## src/rtl/bus_arb_2to1_if.sv

```systemverilog
// Bus bundle for the 2:1 round-robin arbiter.
// Carries the two upstream valid/ready requester channels and the shared
// downstream channel. The arbiter connects through the 'slave' modport.
// The surrounding environment (the requesters plus the downstream sink)
// connects through the 'master' modport.
interface bus_arb_2to1_if #(
    parameter int WIDTH = 64
);
    // Requester 0
    logic [WIDTH-1:0] m0_data;
    logic             m0_last;
    logic             m0_valid;
    logic             m0_ready;

    // Requester 1
    logic [WIDTH-1:0] m1_data;
    logic             m1_last;
    logic             m1_valid;
    logic             m1_ready;

    // Shared downstream channel
    logic [WIDTH-1:0] s_data;
    logic             s_src;
    logic             s_last;
    logic             s_valid;
    logic             s_ready;

    // Arbiter side: consumes requests, drives readies and the downstream beat
    modport slave (
        input  m0_data, m0_last, m0_valid,
        output m0_ready,
        input  m1_data, m1_last, m1_valid,
        output m1_ready,
        output s_data, s_src, s_last, s_valid,
        input  s_ready
    );

    // Environment side: drives requests, consumes readies and the downstream beat
    modport master (
        output m0_data, m0_last, m0_valid,
        input  m0_ready,
        output m1_data, m1_last, m1_valid,
        input  m1_ready,
        input  s_data, s_src, s_last, s_valid,
        output s_ready
    );
endinterface

```

## src/rtl/bus_arb_2to1.sv

```systemverilog
// Round-robin 2:1 packet arbiter over a valid/ready channel.
// A grant is held from the first beat of a packet until its last beat is
// accepted, so packets from the two requesters never interleave. The
// round-robin pointer rr_last moves only when a packet completes.
// Optional build macro BUS_ARB_PERF_EN adds saturating performance counters
// (perf_m0_beats, perf_m1_beats, perf_conflict).
module bus_arb_2to1 #(
    parameter int WIDTH = 64,
    parameter int CNT_W = 32
) (
    input  logic             clk,
    input  logic             rst,
    bus_arb_2to1_if.slave    bus
`ifdef BUS_ARB_PERF_EN
    ,
    output logic [CNT_W-1:0] perf_m0_beats,
    output logic [CNT_W-1:0] perf_m1_beats,
    output logic [CNT_W-1:0] perf_conflict
`endif
);

    typedef enum logic [1:0] {
        IDLE  = 2'd0,
        LOCK0 = 2'd1,
        LOCK1 = 2'd2
    } state_t;

    state_t     state;
    state_t     state_next;
    logic       rr_last;
    logic       rr_last_next;

    logic       pick_valid;
    logic       pick;
    logic       grant_valid;
    logic       grant;
    logic       g_valid;
    logic       g_last;
    logic       accept;

    // Tie-break pick for IDLE: a lone requester wins, otherwise whoever did not finish last
    always_comb begin
        pick_valid = 1'b0;
        pick       = rr_last;
        unique case ({bus.m1_valid, bus.m0_valid})
            2'b01: begin
                pick_valid = 1'b1;
                pick       = 1'b0;
            end
            2'b10: begin
                pick_valid = 1'b1;
                pick       = 1'b1;
            end
            2'b11: begin
                pick_valid = 1'b1;
                pick       = ~rr_last;
            end
            default: begin
                pick_valid = 1'b0;
                pick       = rr_last;
            end
        endcase
    end

    // Effective grant: a locked packet owns the channel, otherwise take the pick; reset blocks all grants
    always_comb begin
        grant_valid = 1'b0;
        grant       = rr_last;
        unique case (state)
            LOCK0: begin
                grant_valid = 1'b1;
                grant       = 1'b0;
            end
            LOCK1: begin
                grant_valid = 1'b1;
                grant       = 1'b1;
            end
            default: begin
                grant_valid = pick_valid;
                grant       = pick;
            end
        endcase
        if (rst) begin
            grant_valid = 1'b0;
            grant       = rr_last;
        end
    end

    // Granted requester's handshake fields, selected by the effective grant
    always_comb begin
        g_valid = 1'b0;
        g_last  = 1'b0;
        if (grant_valid) begin
            g_valid = grant ? bus.m1_valid : bus.m0_valid;
            g_last  = grant ? bus.m1_last  : bus.m0_last;
        end
        accept = g_valid & bus.s_ready;
    end

    // Zero-latency passthrough of the granted requester; the loser sees ready low
    always_comb begin
        bus.s_valid  = 1'b0;
        bus.s_src    = rr_last;
        bus.s_last   = 1'b0;
        bus.s_data   = grant ? bus.m1_data : bus.m0_data;
        bus.m0_ready = 1'b0;
        bus.m1_ready = 1'b0;
        if (grant_valid) begin
            bus.s_valid = g_valid;
            bus.s_src   = grant;
            bus.s_last  = g_last;
            if (grant) begin
                bus.m1_ready = bus.s_ready;
            end else begin
                bus.m0_ready = bus.s_ready;
            end
        end
    end

    // Next-state and round-robin update: lock on a non-final beat, release and rotate on the final beat
    always_comb begin
        state_next   = state;
        rr_last_next = rr_last;
        unique case (state)
            IDLE: begin
                if (accept) begin
                    if (g_last) begin
                        rr_last_next = grant;
                    end else begin
                        state_next = grant ? LOCK1 : LOCK0;
                    end
                end
            end
            LOCK0, LOCK1: begin
                if (accept && g_last) begin
                    state_next   = IDLE;
                    rr_last_next = grant;
                end
            end
            default: begin
                state_next = IDLE;
            end
        endcase
    end

    // State and round-robin pointer registers; reset abandons any lock and favours requester 0
    always_ff @(posedge clk) begin
        if (rst) begin
            state   <= IDLE;
            rr_last <= 1'b1;
        end else begin
            state   <= state_next;
            rr_last <= rr_last_next;
        end
    end

`ifdef BUS_ARB_PERF_EN
    localparam logic [CNT_W-1:0] CNT_MAX = {CNT_W{1'b1}};

    logic acc_m0;
    logic acc_m1;
    logic conflict;

    // Per-cycle events feeding the counters; a conflict is a cycle where the non-granted requester waits
    always_comb begin
        acc_m0   = accept & ~grant;
        acc_m1   = accept &  grant;
        conflict = 1'b0;
        if (!rst && bus.m0_valid && bus.m1_valid) begin
            conflict = grant ? ~bus.m0_ready : ~bus.m1_ready;
        end
    end

    // Saturating event counters, cleared by reset
    always_ff @(posedge clk) begin
        if (rst) begin
            perf_m0_beats <= '0;
            perf_m1_beats <= '0;
            perf_conflict <= '0;
        end else begin
            if (acc_m0 && perf_m0_beats != CNT_MAX) begin
                perf_m0_beats <= perf_m0_beats + 1'b1;
            end
            if (acc_m1 && perf_m1_beats != CNT_MAX) begin
                perf_m1_beats <= perf_m1_beats + 1'b1;
            end
            if (conflict && perf_conflict != CNT_MAX) begin
                perf_conflict <= perf_conflict + 1'b1;
            end
        end
    end
`endif

endmodule

```

## src/flat_wrapper.sv

```systemverilog
// flat-port wrapper written by rule: the top's interface ports become plain ports
module bus_arb_2to1_flat 
#(
    parameter int WIDTH = 64,
    parameter int CNT_W = 32
)
  (clk, rst, bus_m0_data, bus_m0_last, bus_m0_valid, bus_m0_ready, bus_m1_data, bus_m1_last, bus_m1_valid, bus_m1_ready, bus_s_data, bus_s_src, bus_s_last, bus_s_valid, bus_s_ready);
  bus_arb_2to1_if #(.WIDTH(WIDTH)) bus_i ();
  input  logic clk;
  input  logic rst;
  input wire logic [$bits(bus_i.m0_data)-1:0] bus_m0_data;
  input wire logic [$bits(bus_i.m0_last)-1:0] bus_m0_last;
  input wire logic [$bits(bus_i.m0_valid)-1:0] bus_m0_valid;
  output wire logic [$bits(bus_i.m0_ready)-1:0] bus_m0_ready;
  input wire logic [$bits(bus_i.m1_data)-1:0] bus_m1_data;
  input wire logic [$bits(bus_i.m1_last)-1:0] bus_m1_last;
  input wire logic [$bits(bus_i.m1_valid)-1:0] bus_m1_valid;
  output wire logic [$bits(bus_i.m1_ready)-1:0] bus_m1_ready;
  output wire logic [$bits(bus_i.s_data)-1:0] bus_s_data;
  output wire logic [$bits(bus_i.s_src)-1:0] bus_s_src;
  output wire logic [$bits(bus_i.s_last)-1:0] bus_s_last;
  output wire logic [$bits(bus_i.s_valid)-1:0] bus_s_valid;
  input wire logic [$bits(bus_i.s_ready)-1:0] bus_s_ready;
  assign bus_i.m0_data = bus_m0_data;
  assign bus_i.m0_last = bus_m0_last;
  assign bus_i.m0_valid = bus_m0_valid;
  assign bus_m0_ready = bus_i.m0_ready;
  assign bus_i.m1_data = bus_m1_data;
  assign bus_i.m1_last = bus_m1_last;
  assign bus_i.m1_valid = bus_m1_valid;
  assign bus_m1_ready = bus_i.m1_ready;
  assign bus_s_data = bus_i.s_data;
  assign bus_s_src = bus_i.s_src;
  assign bus_s_last = bus_i.s_last;
  assign bus_s_valid = bus_i.s_valid;
  assign bus_i.s_ready = bus_s_ready;
  bus_arb_2to1 #(.WIDTH(WIDTH), .CNT_W(CNT_W)) u_core (.clk(clk), .rst(rst), .bus(bus_i));
endmodule
```

## config.mk

```make
export PLATFORM = ihp-sg13g2
export DESIGN_NAME = bus_arb_2to1_flat
export DESIGN_NICKNAME = d
export VERILOG_FILES = /design/src/rtl/bus_arb_2to1_if.sv /design/src/rtl/bus_arb_2to1.sv /design/src/flat_wrapper.sv
export SDC_FILE = /design/constraint.sdc
export NUM_CORES = 1
export LEC_CHECK = 0
export BUFFER_PORTS_ARGS = -buffer_cell sg13g2_buf_2
export CORE_AREA = 35 35 116 119
export CTS_CLUSTER_DIAMETER = 150
export DETAILED_ROUTE_END_ITERATION = 10
export DIE_AREA = 0 0 151 154
export GPL_ROUTABILITY_DRIVEN = 0
export PLACE_DENSITY = 0.8
export SLEW_MARGIN = 20
export SYNTH_ARGS = -nofsm -noshare
export SYNTH_HDL_FRONTEND = slang
export SYNTH_SLANG_ARGS = --single-unit
```

## constraint.sdc

```tcl
create_clock -name clk -period 1.38 [get_ports clk]
set_input_delay 0.276 -clock clk [delete_from_list [all_inputs] [get_ports clk]]
set_output_delay 0.276 -clock clk [all_outputs]
set_load 0.1 [all_outputs]
```

==> results of run 1 <==
## metrics by stage
stage             std cells  hold slack (ns)  setup WS, ns  cell area, um2  TNS, ns
floorplan               120           0.3048       -0.2528            2083  -0.6035
global placement        337           0.3300      -0.07174            6488   -3.049
## synthesized netlist by cell type, types with 2 or more instances
| master | instances | area (um2) |
|---|---|---|
| o21ai_1 | 4 | 36.29 |
| nand2b_1 | 7 | 63.50 |
| inv_1 | 2 | 10.89 |
| buf_16 | 2 | 90.72 |
| nand2_1 | 2 | 14.52 |
| buf_8 | 5 | 117.9 |
| a21oi_1 | 7 | 63.50 |
| nor2b_1 | 4 | 36.29 |
| nor3_1 | 4 | 36.29 |
| dfrbpq_1 | 3 | 147.0 |
| mux2_1 | 58 | 1052 |
| nand4_1 | 2 | 21.77 |
| nor2_1 | 3 | 21.77 |
| mux2_2 | 6 | 119.8 |
## kinds of logic after synthesis
logic type | after synthesis | share of synthesized area
AO/OA/AOI/OAI | 12 | 0.05699
other | 1 | 0.003738
multiplexers | 64 | 0.6038
buffers and inverters | 10 | 0.1224
flip-flops | 3 | 0.07570
AND/OR/NAND/NOR | 28 | 0.1374
==> reports/metrics.yaml, run 1 <==
stop_error: "[ERROR DPL-0038] Utilization greater than 100%, impossible to legalize"
rows: 21
ys_seq_area_frac: 0.07570
die_y_um: 154
synthDistinctLibCells: 23
synthCells: 118
ys_warn_count: 1
ys.flop_type: "dfrbpq_1"
io_buffers: 203
status: "stopped before the end"
syn-cell-area_um2: 1941
ys_seq_elements: 3
synth_area_per_cell_um2: 16.45
die_w_um: 151
outcome.stop_stage: "detailed placement (3_5_place_dp)"
num_io_pins: 204
start_util: 0.3033
==> run 2: changes to the inputs <==
--- a/config.mk
+++ b/config.mk
@@ -6,12 +6,11 @@
 export NUM_CORES = 1
 export LEC_CHECK = 0
 export BUFFER_PORTS_ARGS = -buffer_cell sg13g2_buf_2
-export CORE_AREA = 35 35 116 119
-export CTS_CLUSTER_DIAMETER = 150
+export CORE_AREA = 35 35 126 129
 export DETAILED_ROUTE_END_ITERATION = 10
-export DIE_AREA = 0 0 151 154
+export DIE_AREA = 0 0 161 164
 export GPL_ROUTABILITY_DRIVEN = 0
-export PLACE_DENSITY = 0.8
+export PLACE_DENSITY_LB_ADDON = 0.15
 export SLEW_MARGIN = 20
 export SYNTH_ARGS = -nofsm -noshare
 export SYNTH_HDL_FRONTEND = slang
==> reports/metrics.yaml, run 2 <==
status: "finished, violations left"
violations: "negative setup slack"
power_frac_comb: 0.906
worst_slack_ns: -0.07478
start_kind: "register"
cts-buffers-inserted: 3
post-place-cells: 343
setup_viol: 59
pwr-share-clk: 0.045
busiest_layer: "Metal2"
num-fill-cells: 283
maxCapViolations: 0
tns_ns: -3.254
cts_hold_buf: 0
synthTopCellsByCount: "mux2_1, a21oi_1, nand2b_1, mux2_2, buf_8"
cp_data_arrival_time_ns: 1.18
num_io_pins: 204  # unchanged
core-area_um2: 8230
final_nets: 488
crit_fanout: 8
drtIter0Drc: 89
worst_pin_slew_ns: 0.2307
synth_top_cell_by_area: "mux2_1"
cts_buffer_depth: 2
grtUsageTotal: 0.07941
synthDominantCellAreaShare: 0.5421  # unchanged
insertion_delay_ns: 0.16
cts-root-buf: "buf_4"
grt.metal3_usage: 0.1376
cts.sinks: 3
area_growth_pct: 252.0
ff2ff_setup_slack_ns: 0.27
dpl.hpwl_um: 15220
start_util: 0.2359  # -0.06740
pwr-share-seq: 0.049
yosys.cell_count.top_type: "mux2_1"
largest_register_ffs: 2
tritoncts: "built"
multi_input_comb_area_um2: 1696
top_regs: "u_core.state x2, u_core.rr_last x1"
hp-class: "register to register"
vias: 1858
die_y_um: 164  # +6.5%
cts.clk_slew.worst_paths_ns: 0.03
leakagePower_uw: 0.2157
antenna_found_initial: 0
grt_pass1_vias: 1939
synthDistinctLibCells: 23  # unchanged
dieArea_um2: 26400
overflow: 0
grt_util_metal4: 0
grt_use_metal2: 0.1852
final_cells: 352
ir_drop_mv: 2.443
cp-endpoint: "bus_s_data[17]"
cellPowerDensity_nw_per_um2: 365.6
max_freq_mhz: 687.4
r2r_end: "u_core.state[1]"
syn-cell-area_um2: 1941  # unchanged
worstReg2RegStart: "u_core.state[1]"
finalMaxSlewViolations: 0
n_tap_cell: 0
final_common_cell: "buf_2"
ys_seq_elements: 3  # unchanged
drc: 0
rows: 24  # +14%
io_buffers: 203  # unchanged
ys_seq_area_frac: 0.07570  # unchanged
antenna_cells: 0
cp-end-kind: "primary output"
synthCells: 118  # unchanged
ys_warn_count: 1  # unchanged
period_needed_ns: 1.455
finalCritPeriodShare: 1.054
cp.required_ns: 1.10
grt_pass1_wl_um: 21030
intPower_uw: 1367
holdCritStartpoint: "u_core.rr_last"
wl_um: 16370
drive_gt1_frac: 0.8409
switchingPower_uw: 1130
ff2ff_path_depth: 7
grt_max_degree: 9
vias_per_cell: 5.278
largest-register: "u_core.state"
synth_area_per_cell_um2: 16.45  # unchanged
antenna_left: 0
clock_skew_ns: 0.001725
critPathKind: "register to primary output"
slew_headroom: 0.9080
synth_area_leaders: "mux2_1, dfrbpq_1, mux2_2, buf_8, buf_16"
final_hold_viol_count: 0
swShare: 0.4525
cp-startpoint: "u_core.rr_last"
drv_fanout: 0
die_w_um: 161  # +6.6%
rsz0062_at_grt: "true"
wl_per_cell_um: 46.51
final_cell_mix: "buf_2, buf_16, mux2_2, buf_1, a21oi_1"
regArea_um2: 152.4
first_pass_iters: 4
htree_levels: 1
ys.flop_type: "dfrbpq_1"
==> run 2: repair_timing <==
action | CTS | global route
pin swaps | 2 | 4
setup buffers | 6 | 2
endpoints found under the setup margin | 66 | 67
resized for setup | 13 | 4
==> run 2: logic make-up after synthesis <==
kind of cell	count (synthesis)	synth area share
other	1	0.003738
AND/OR/NAND/NOR	28	0.1374
flip-flops	3	0.07570
buffers and inverters	10	0.1224
multiplexers	64	0.6038
AO/OA/AOI/OAI	12	0.05699
==> run 2: metrics by stage <==
step,power (uW),hold slack (ns),util,area (um2),worst slack (ns)
floorplan,1183,0.3048,-,2083,-0.2528
global placement,2316,0.3328,0.8031,6610,-0.05872
detailed placement,2343,0.3313,0.8031,6610,-0.08012
CTS,2497,0.3322,0.8278,6813,-0.07982
global route,2557,0.3731,0.8302,6833,-0.1283
finish,2498,0.3362,0.8302,6833,-0.07478
==> run 2: how the worst min path moves through the flow <==
stage	endpoint	slack (ns)	depth (start not counted)
after global placement	u_core.rr_last	0.33	2
after global routing	u_core.rr_last	0.37	2
after floorplan	u_core.rr_last	0.30	2
after CTS	u_core.rr_last	0.33	2
after detailed placement	u_core.rr_last	0.33	2
final	u_core.rr_last	0.34	2
==> run 2: metal layers <==
layer,wire (um),share of wire
Metal5,0,0
Metal2,8139,0.50
Metal4,207,0.013
Metal3,8026,0.49
==> run 2: power by group through the flow <==
stage	Sequential [uW]	Combinational [uW]	Clock [uW]
2_1_floorplan	122	1060	0
3_3_place_gp	123	2190	0
3_5_place_dp	123	2220	0
4_1_cts	123	2260	115
5_1_grt	123	2310	122
6_report	123	2260	113
==> run 2: final cells by class <==
class,instances,area share
sequential,3,0.02230
clock inverter,1,0.0007966
inverter,3,0.004249
clock buffer,3,0.006373
multi-input combinational,104,0.2483
tie,3,0.003186
timing repair buffer,235,0.7148
==> run 2: critical path, cell delays in order (launching register included) <==
cell	delay [ns]
dfrbpq_2	0.20
or2_1	0.08
a21oi_1	0.05
nand2b_2	0.15
inv_8	0.06
buf_8	0.09
buf_16	0.08
mux2_2	0.20
buf_16	0.10
Note: power is estimated with default switching activity, not from simulation.
==> run 3: changes to the inputs <==
--- a/config.mk
+++ b/config.mk
@@ -11,6 +11,7 @@
 export DIE_AREA = 0 0 161 164
 export GPL_ROUTABILITY_DRIVEN = 0
 export PLACE_DENSITY_LB_ADDON = 0.15
+export REMOVE_ABC_BUFFERS = 1
 export SLEW_MARGIN = 20
 export SYNTH_ARGS = -nofsm -noshare
 export SYNTH_HDL_FRONTEND = slang
==> constraint.sdc (replaced) <==
create_clock -name clk -period 1.38 [get_ports clk]
set_input_delay 0.276 -clock clk [delete_from_list [all_inputs] [get_ports clk]]
set_output_delay 0.276 -clock clk [all_outputs]
set_load 0.005 [all_outputs]
==> reports/metrics.yaml, run 3 (synthesis gave the netlist of run 2 again) <==
cts_buffer_depth: 2  # unchanged
maxCapViolations: 0  # unchanged
worst_slack_ns: -0.05202  # +0.02275 ns
path_depth: 8  # unchanged
first_pass_iters: 4  # unchanged
largest-register: "u_core.state"
vias: 1742  # -6.2%
ff2ff_setup_slack_ns: 0.27  # about the same
worst_pin_slew_ns: 0.1863  # -0.04435 ns
crit_path_cell_trace: "nor2b_2 -> a21oi_2 -> nand2b_2 -> inv_8 -> buf_1 -> buf_8 -> mux2_1 -> buf_2"
cp-endpoint: "bus_s_data[24]"
setup_viol: 57  # -3.4%
drtIter0Drc: 79  # -11%
critPathKind: "register to primary output"
insertion_delay_ns: 0.15  # about the same
r2r_end: "u_core.state[0]"
slowest_stage: "dfrbpq_2"
die_w_um: 161  # unchanged
top_regs: "u_core.state x2, u_core.rr_last x1"
cts-root-buf: "buf_4"
worst-path-buf-inv: 4  # unchanged
io_buffers: 203  # unchanged
cts.clk_slew.worst_paths_ns: 0.03  # about the same
rows: 24  # unchanged
switchingPower_uw: 299.7  # -73%
start_util: 0.2359  # unchanged
dieArea_um2: 26400  # unchanged
final_cell_mix: "buf_2, mux2_1, buf_1, buf_8"
antenna_left: 0  # unchanged
start_kind: "register"
path_delay_family: "buffers and inverters"
overflow: 0  # unchanged
rsz0062_at_grt: "true"
ff2ff_path_depth: 8  # +1
cts.sinks: 3  # unchanged
pwr-share-seq: 0.122  # +0.073
utilization: 0.5273  # -0.3029
cp-startpoint: "u_core.state[1]"
ir_drop_mv: 1.196  # -51%
largest_register_ffs: 2  # unchanged
final_hold_viol_count: 0  # unchanged
grtUsageTotal: 0.06759  # -0.01182
drc: 0  # unchanged
design_area_um2: 4340  # -36%
status: "finished, violations left"
slowest_delay_ns: 0.20  # about the same
die_y_um: 164  # unchanged
wl_um: 14320  # -13%
leakagePower_uw: 0.2856  # +32%
cellPowerDensity_nw_per_um2: 233.4  # -36%
crit_fanout: 8  # unchanged
worstReg2RegStart: "u_core.state[1]"
tritoncts: "built"
intPower_uw: 713.0  # -48%
htree_levels: 1  # unchanged
finalMaxSlewViolations: 0  # unchanged
tns_ns: -1.814  # +1.441 ns
antenna_cells: 0  # unchanged
wl_per_cell_um: 40.57  # -13%
dp_slack_ns: -0.1107  # -0.03063 ns
power_frac_comb: 0.770  # -0.136
cp-end-kind: "primary output"
core-area_um2: 8230  # unchanged
finalCritPeriodShare: 1.038  # -0.01649
drv_fanout: 0  # unchanged
grt_pass1_vias: 1732  # -11%
cp.required_ns: 1.10  # about the same
violations: "negative setup slack"
slew_headroom: 0.9257  # +0.01769
pwr-share-clk: 0.108  # +0.063
max_freq_mhz: 698.3  # +1.6%
drive_gt1_frac: 0.6714  # -0.1695
post-place-cells: 340  # -0.87%
dpl.hpwl_um: 13280  # -13%
final_common_cell: "buf_2"
period_needed_ns: 1.432  # -0.02275 ns
clock_skew_ns: 0.0005917  # -0.001133 ns
num-fill-cells: 486  # +72%
cts-buffers-inserted: 3  # unchanged
antenna_found_initial: 0  # unchanged
swShare: 0.2959  # -0.1566
cts_hold_buf: 0  # unchanged
num_io_pins: 204  # unchanged
vias_per_cell: 4.935  # -6.5%
final_cells: 353  # +0.28%
grt_pass1_wl_um: 17960  # -15%
n_tap_cell: 0  # unchanged
hp-class: "register to register"
placed_area_um2: 3963  # -40%
grt_max_degree: 9  # unchanged
final_nets: 489  # +0.20%
cp_data_arrival_time_ns: 1.16  # -0.02 ns
area_growth_pct: 123.6
## run 3: power by group through the flow
stage,clock [uW],sequential (uW),combinational [uW]
after floorplan,0,122,257
after global placement,0,123,687
after detailed placement,0,123,690
after CTS,114,123,746
after global routing,122,123,822
final,110,123,780
## run 3: per-layer routing
metal,wire [um],track usage,part of all wire
Metal2,6906,0.1472,0.48
Metal3,7305,0.1251,0.51
Metal4,109,0,0.0076
Metal5,0,0,0
## run 3: area by class of cell
| class | count | area [um2] | area share |
|---|---|---|---|
| Tie cell | 3 | 21.77 | 0.005017 |
| Inverter | 3 | 29.03 | 0.006689 |
| Sequential cell | 3 | 152.4 | 0.03512 |
| Multi-Input combinational cell | 104 | 1573 | 0.3625 |
| Clock inverter | 1 | 5.443 | 0.001254 |
| Timing Repair Buffer | 236 | 2515 | 0.5794 |
| Clock buffer | 3 | 43.55 | 0.01003 |
## run 3: stage by stage
| stage | hold WS (ns) | power [uW] |
|---|---|---|
| 2_1_floorplan | 0.3048 | 379.3 |
| 3_3_place_gp | 0.3398 | 809.7 |
| 3_5_place_dp | 0.3328 | 812.4 |
| 4_1_cts | 0.3330 | 982.1 |
| 5_1_grt | 0.3565 | 1067 |
| 6_report | 0.3277 | 1013 |
## run 3: tightest hold or removal path: stages (launching register included)
cell	delay, ns
dfrbpq_2	0.19
a21oi_1	0.05
o21ai_1	0.05
## run 3: worst min-delay path by stage
stage / from / cells after the start / end / slack, ns
CTS: u_core.rr_last / 2 / u_core.rr_last / 0.33
floorplan: u_core.rr_last / 2 / u_core.rr_last / 0.30
global placement: u_core.rr_last / 2 / u_core.rr_last / 0.34
detailed placement: u_core.state[1] / 2 / u_core.state[1] / 0.33
finish: u_core.rr_last / 2 / u_core.rr_last / 0.33
global route: u_core.rr_last / 2 / u_core.rr_last / 0.36
## run 3: timing repair
action                                  in CTS  in global routing
endpoints found under the setup margin      64                 66
resized for setup                           14                 12
setup buffers                                8                  1
gates cloned                                 0                  0
==> run 4: changes to the inputs <==
--- a/config.mk
+++ b/config.mk
@@ -10,7 +10,7 @@
 export DETAILED_ROUTE_END_ITERATION = 10
 export DIE_AREA = 0 0 161 164
 export GPL_ROUTABILITY_DRIVEN = 0
-export PLACE_DENSITY_LB_ADDON = 0.15
+export PLACE_DENSITY = 0.76
 export REMOVE_ABC_BUFFERS = 1
 export SLEW_MARGIN = 20
 export SYNTH_ARGS = -nofsm -noshare
==> constraint.sdc (replaced) <==
create_clock -name clk -period 1.2 [get_ports clk]
set_input_delay 0.24 -clock clk [delete_from_list [all_inputs] [get_ports clk]]
set_output_delay 0.24 -clock clk [all_outputs]
set_load 0.005 [all_outputs]
==> reports/metrics.yaml, run 4 (synthesis gave the netlist of run 2 again) <==
status: "finished, violations left"
violations: "negative setup slack"
io_buffers: 203  # unchanged
maxCapViolations: 0  # unchanged
start_util: 0.2359  # unchanged
power_frac_comb: 0.779  # +0.009
final_hold_viol_count: 0  # unchanged
dieArea_um2: 26400  # unchanged
final_cells: 358  # +1.4%
cp_data_arrival_time_ns: 1.14  # -0.02 ns
path_delay_family: "buffers and inverters"
finalMaxSlewViolations: 0  # unchanged
drtIter0Drc: 129  # +63%
path_depth: 8  # unchanged
overflow: 0  # unchanged
crit_fanout: 8  # unchanged
pwr-share-clk: 0.104  # -0.004
core-area_um2: 8230  # unchanged
cp_common_cell: "buf_16"
dpl.hpwl_um: 12940  # -2.6%
final_nets: 494  # +1.0%
drc: 0  # unchanged
worst_slack_ns: -0.1843  # -0.1323 ns
crit_path_cell_trace: "nor2b_2 -> a21oi_1 -> nand2b_2 -> inv_8 -> buf_16 -> buf_16 -> mux2_2 -> buf_2"
max_freq_mhz: 722.4
first_pass_iters: 4  # unchanged
die_w_um: 161  # unchanged
critPathKind: "register to primary output"
wl_um: 14150  # -1.2%
final_common_cell: "buf_2"
ir_drop_mv: 2.915  # +140%
slew_headroom: 0.9327  # +0.006996
worst-path-buf-inv: 4  # unchanged
wl_per_cell_um: 39.53  # -2.6%
area_growth_pct: 131.6
worst_pin_slew_ns: 0.1688  # -0.01754 ns
largest_register_ffs: 2  # unchanged
rsz0062_at_grt: "true"
grt_pass1_vias: 1818  # +5.0%
cts.sinks: 3  # unchanged
slowest_delay_ns: 0.20  # about the same
setup_viol: 68  # +19%
final_cell_mix: "buf_2, mux2_1, buf_1, buf_8, buf_16"
cp-end-kind: "primary output"
vias_per_cell: 4.913  # -0.43%
rows: 24  # unchanged
utilization: 0.5463  # +0.01896
htree_levels: 1  # unchanged
drive_gt1_frac: 0.6816  # +0.01018
grtUsageTotal: 0.06562  # -0.001970
finalCritPeriodShare: 1.154
intPower_uw: 861.8  # +21%
cts-root-buf: "buf_4"
cts-buffers-inserted: 3  # unchanged
cts_hold_buf: 0  # unchanged
hp-class: "primary input to register"
cp.required_ns: 0.96  # -0.14 ns
insertion_delay_ns: 0.15  # about the same
top_regs: "u_core.state x2, u_core.rr_last x1"
die_y_um: 164  # unchanged
cts.clk_slew.worst_paths_ns: 0.03  # about the same
start_kind: "register"
switchingPower_uw: 352.9  # +18%
tritoncts: "built"
antenna_found_initial: 0  # unchanged
leakagePower_uw: 0.2753  # -3.6%
antenna_cells: 0  # unchanged
cts_buffer_depth: 2  # unchanged
grt_max_degree: 9  # unchanged
pwr-share-seq: 0.117  # -0.005
ff2ff_path_depth: 9  # +1
grt_pass1_wl_um: 17600  # -2.0%
antenna_left: 0  # unchanged
clock_skew_ns: 0.0003646  # -0.0002271 ns
slowest_stage: "dfrbpq_2"
period_needed_ns: 1.384
cellPowerDensity_nw_per_um2: 270.2  # +16%
num-fill-cells: 504  # +3.7%
drv_fanout: 0  # unchanged
hold_path_depth: 3  # +1
vias: 1759  # +0.98%
swShare: 0.2905  # -0.005403
num_io_pins: 204  # unchanged
n_tap_cell: 0  # unchanged
post-place-cells: 349  # +2.6%
largest-register: "u_core.state"
-- run 4: cell types whose count changed in the layout (fill, tap and decap cells not counted) --
cell / previous run / this run
nor3_2: 1 / 2
nor2b_1: 4 / 3
buf_16: 7 / 8
a21oi_1: 6 / 7
a21oi_2: 1 / 0
buf_8: 10 / 15
nor2b_2: 1 / 2
nor3_1: 3 / 2
buf_4: 4 / 3
buf_2: 201 / 202
buf_1: 17 / 16
-- run 4: path summary, 6_finish.rpt --
check	from	endpoint	slack, ns
max	u_core.state[1]	bus_s_data[55]	-0.18
min	bus_m1_last	u_core.rr_last	0.33
max reg2reg	u_core.state[1]	u_core.state[1]	0.11
min reg2reg	u_core.state[1]	u_core.state[1]	0.34
-- run 4: final cells by class --
class | instances | area, um2 | share of cell area
Sequential cell | 3 | 152.4 | 0.03390
Tie cell | 3 | 21.77 | 0.004843
Clock buffer | 3 | 43.55 | 0.009685
Timing Repair Buffer | 241 | 2665 | 0.5928
Inverter | 3 | 29.03 | 0.006457
Multi-Input combinational cell | 104 | 1579 | 0.3511
Clock inverter | 1 | 5.443 | 0.001211
-- run 4: worst register-to-register path, delay by kind of cell, from the launching register on --
kind	cells	stage delay, ns
AND/OR/NAND/NOR	3	0.37
buffers and inverters	4	0.29
flip-flops	1	0.20
AO/OA/AOI/OAI	2	0.10
-- run 4: power groups by stage --
stage                     sequential [uW]  combinational [uW]  clock (uW)
final                                 142                 947         126
after global routing                  142                 997         137
after CTS                             142                 900         129
after detailed placement              141                 802           0
after global placement                141                 787           0
after floorplan                       141                 296           0
-- run 4: metrics by stage --
step | instance area, um2 | hold WS (ns) | setup TNS [ns] | setup slack (ns) | power [uW]
finish | 4496 | 0.3273 | -10.20 | -0.1843 | 1215
global route | 4496 | 0.3359 | -13.79 | -0.2402 | 1275
CTS | 4365 | 0.3315 | -10.18 | -0.1816 | 1170
detailed placement | 4030 | 0.3455 | -6.837 | -0.1506 | 942.9
global placement | 4030 | 0.3402 | -5.078 | -0.1136 | 928.2
floorplan | 1747 | 0.3048 | 0 | 0.01103 | 436.2
-- run 4: what timing repair did --
action | CTS | global route
endpoints found under the setup margin | 68 | 68
gates resized for setup | 26 | 13
pin swaps | 2 | 0
setup buffers | 3 | 3
cloned | 0 | 0
endpoints found under the hold margin | 0 | 0
-- run 4: routing by layer --
metal / track usage / up-vias / routed length [um] / part of all wire
Metal1: - / 917 / - / -
Metal2: 0.1760 / 821 / 8398 / 0.59
Metal3: 0.09555 / 21 / 5674 / 0.40
Metal4: 0.0005106 / 0 / 78 / 0.0055
Metal5: 0 / - / 0 / 0
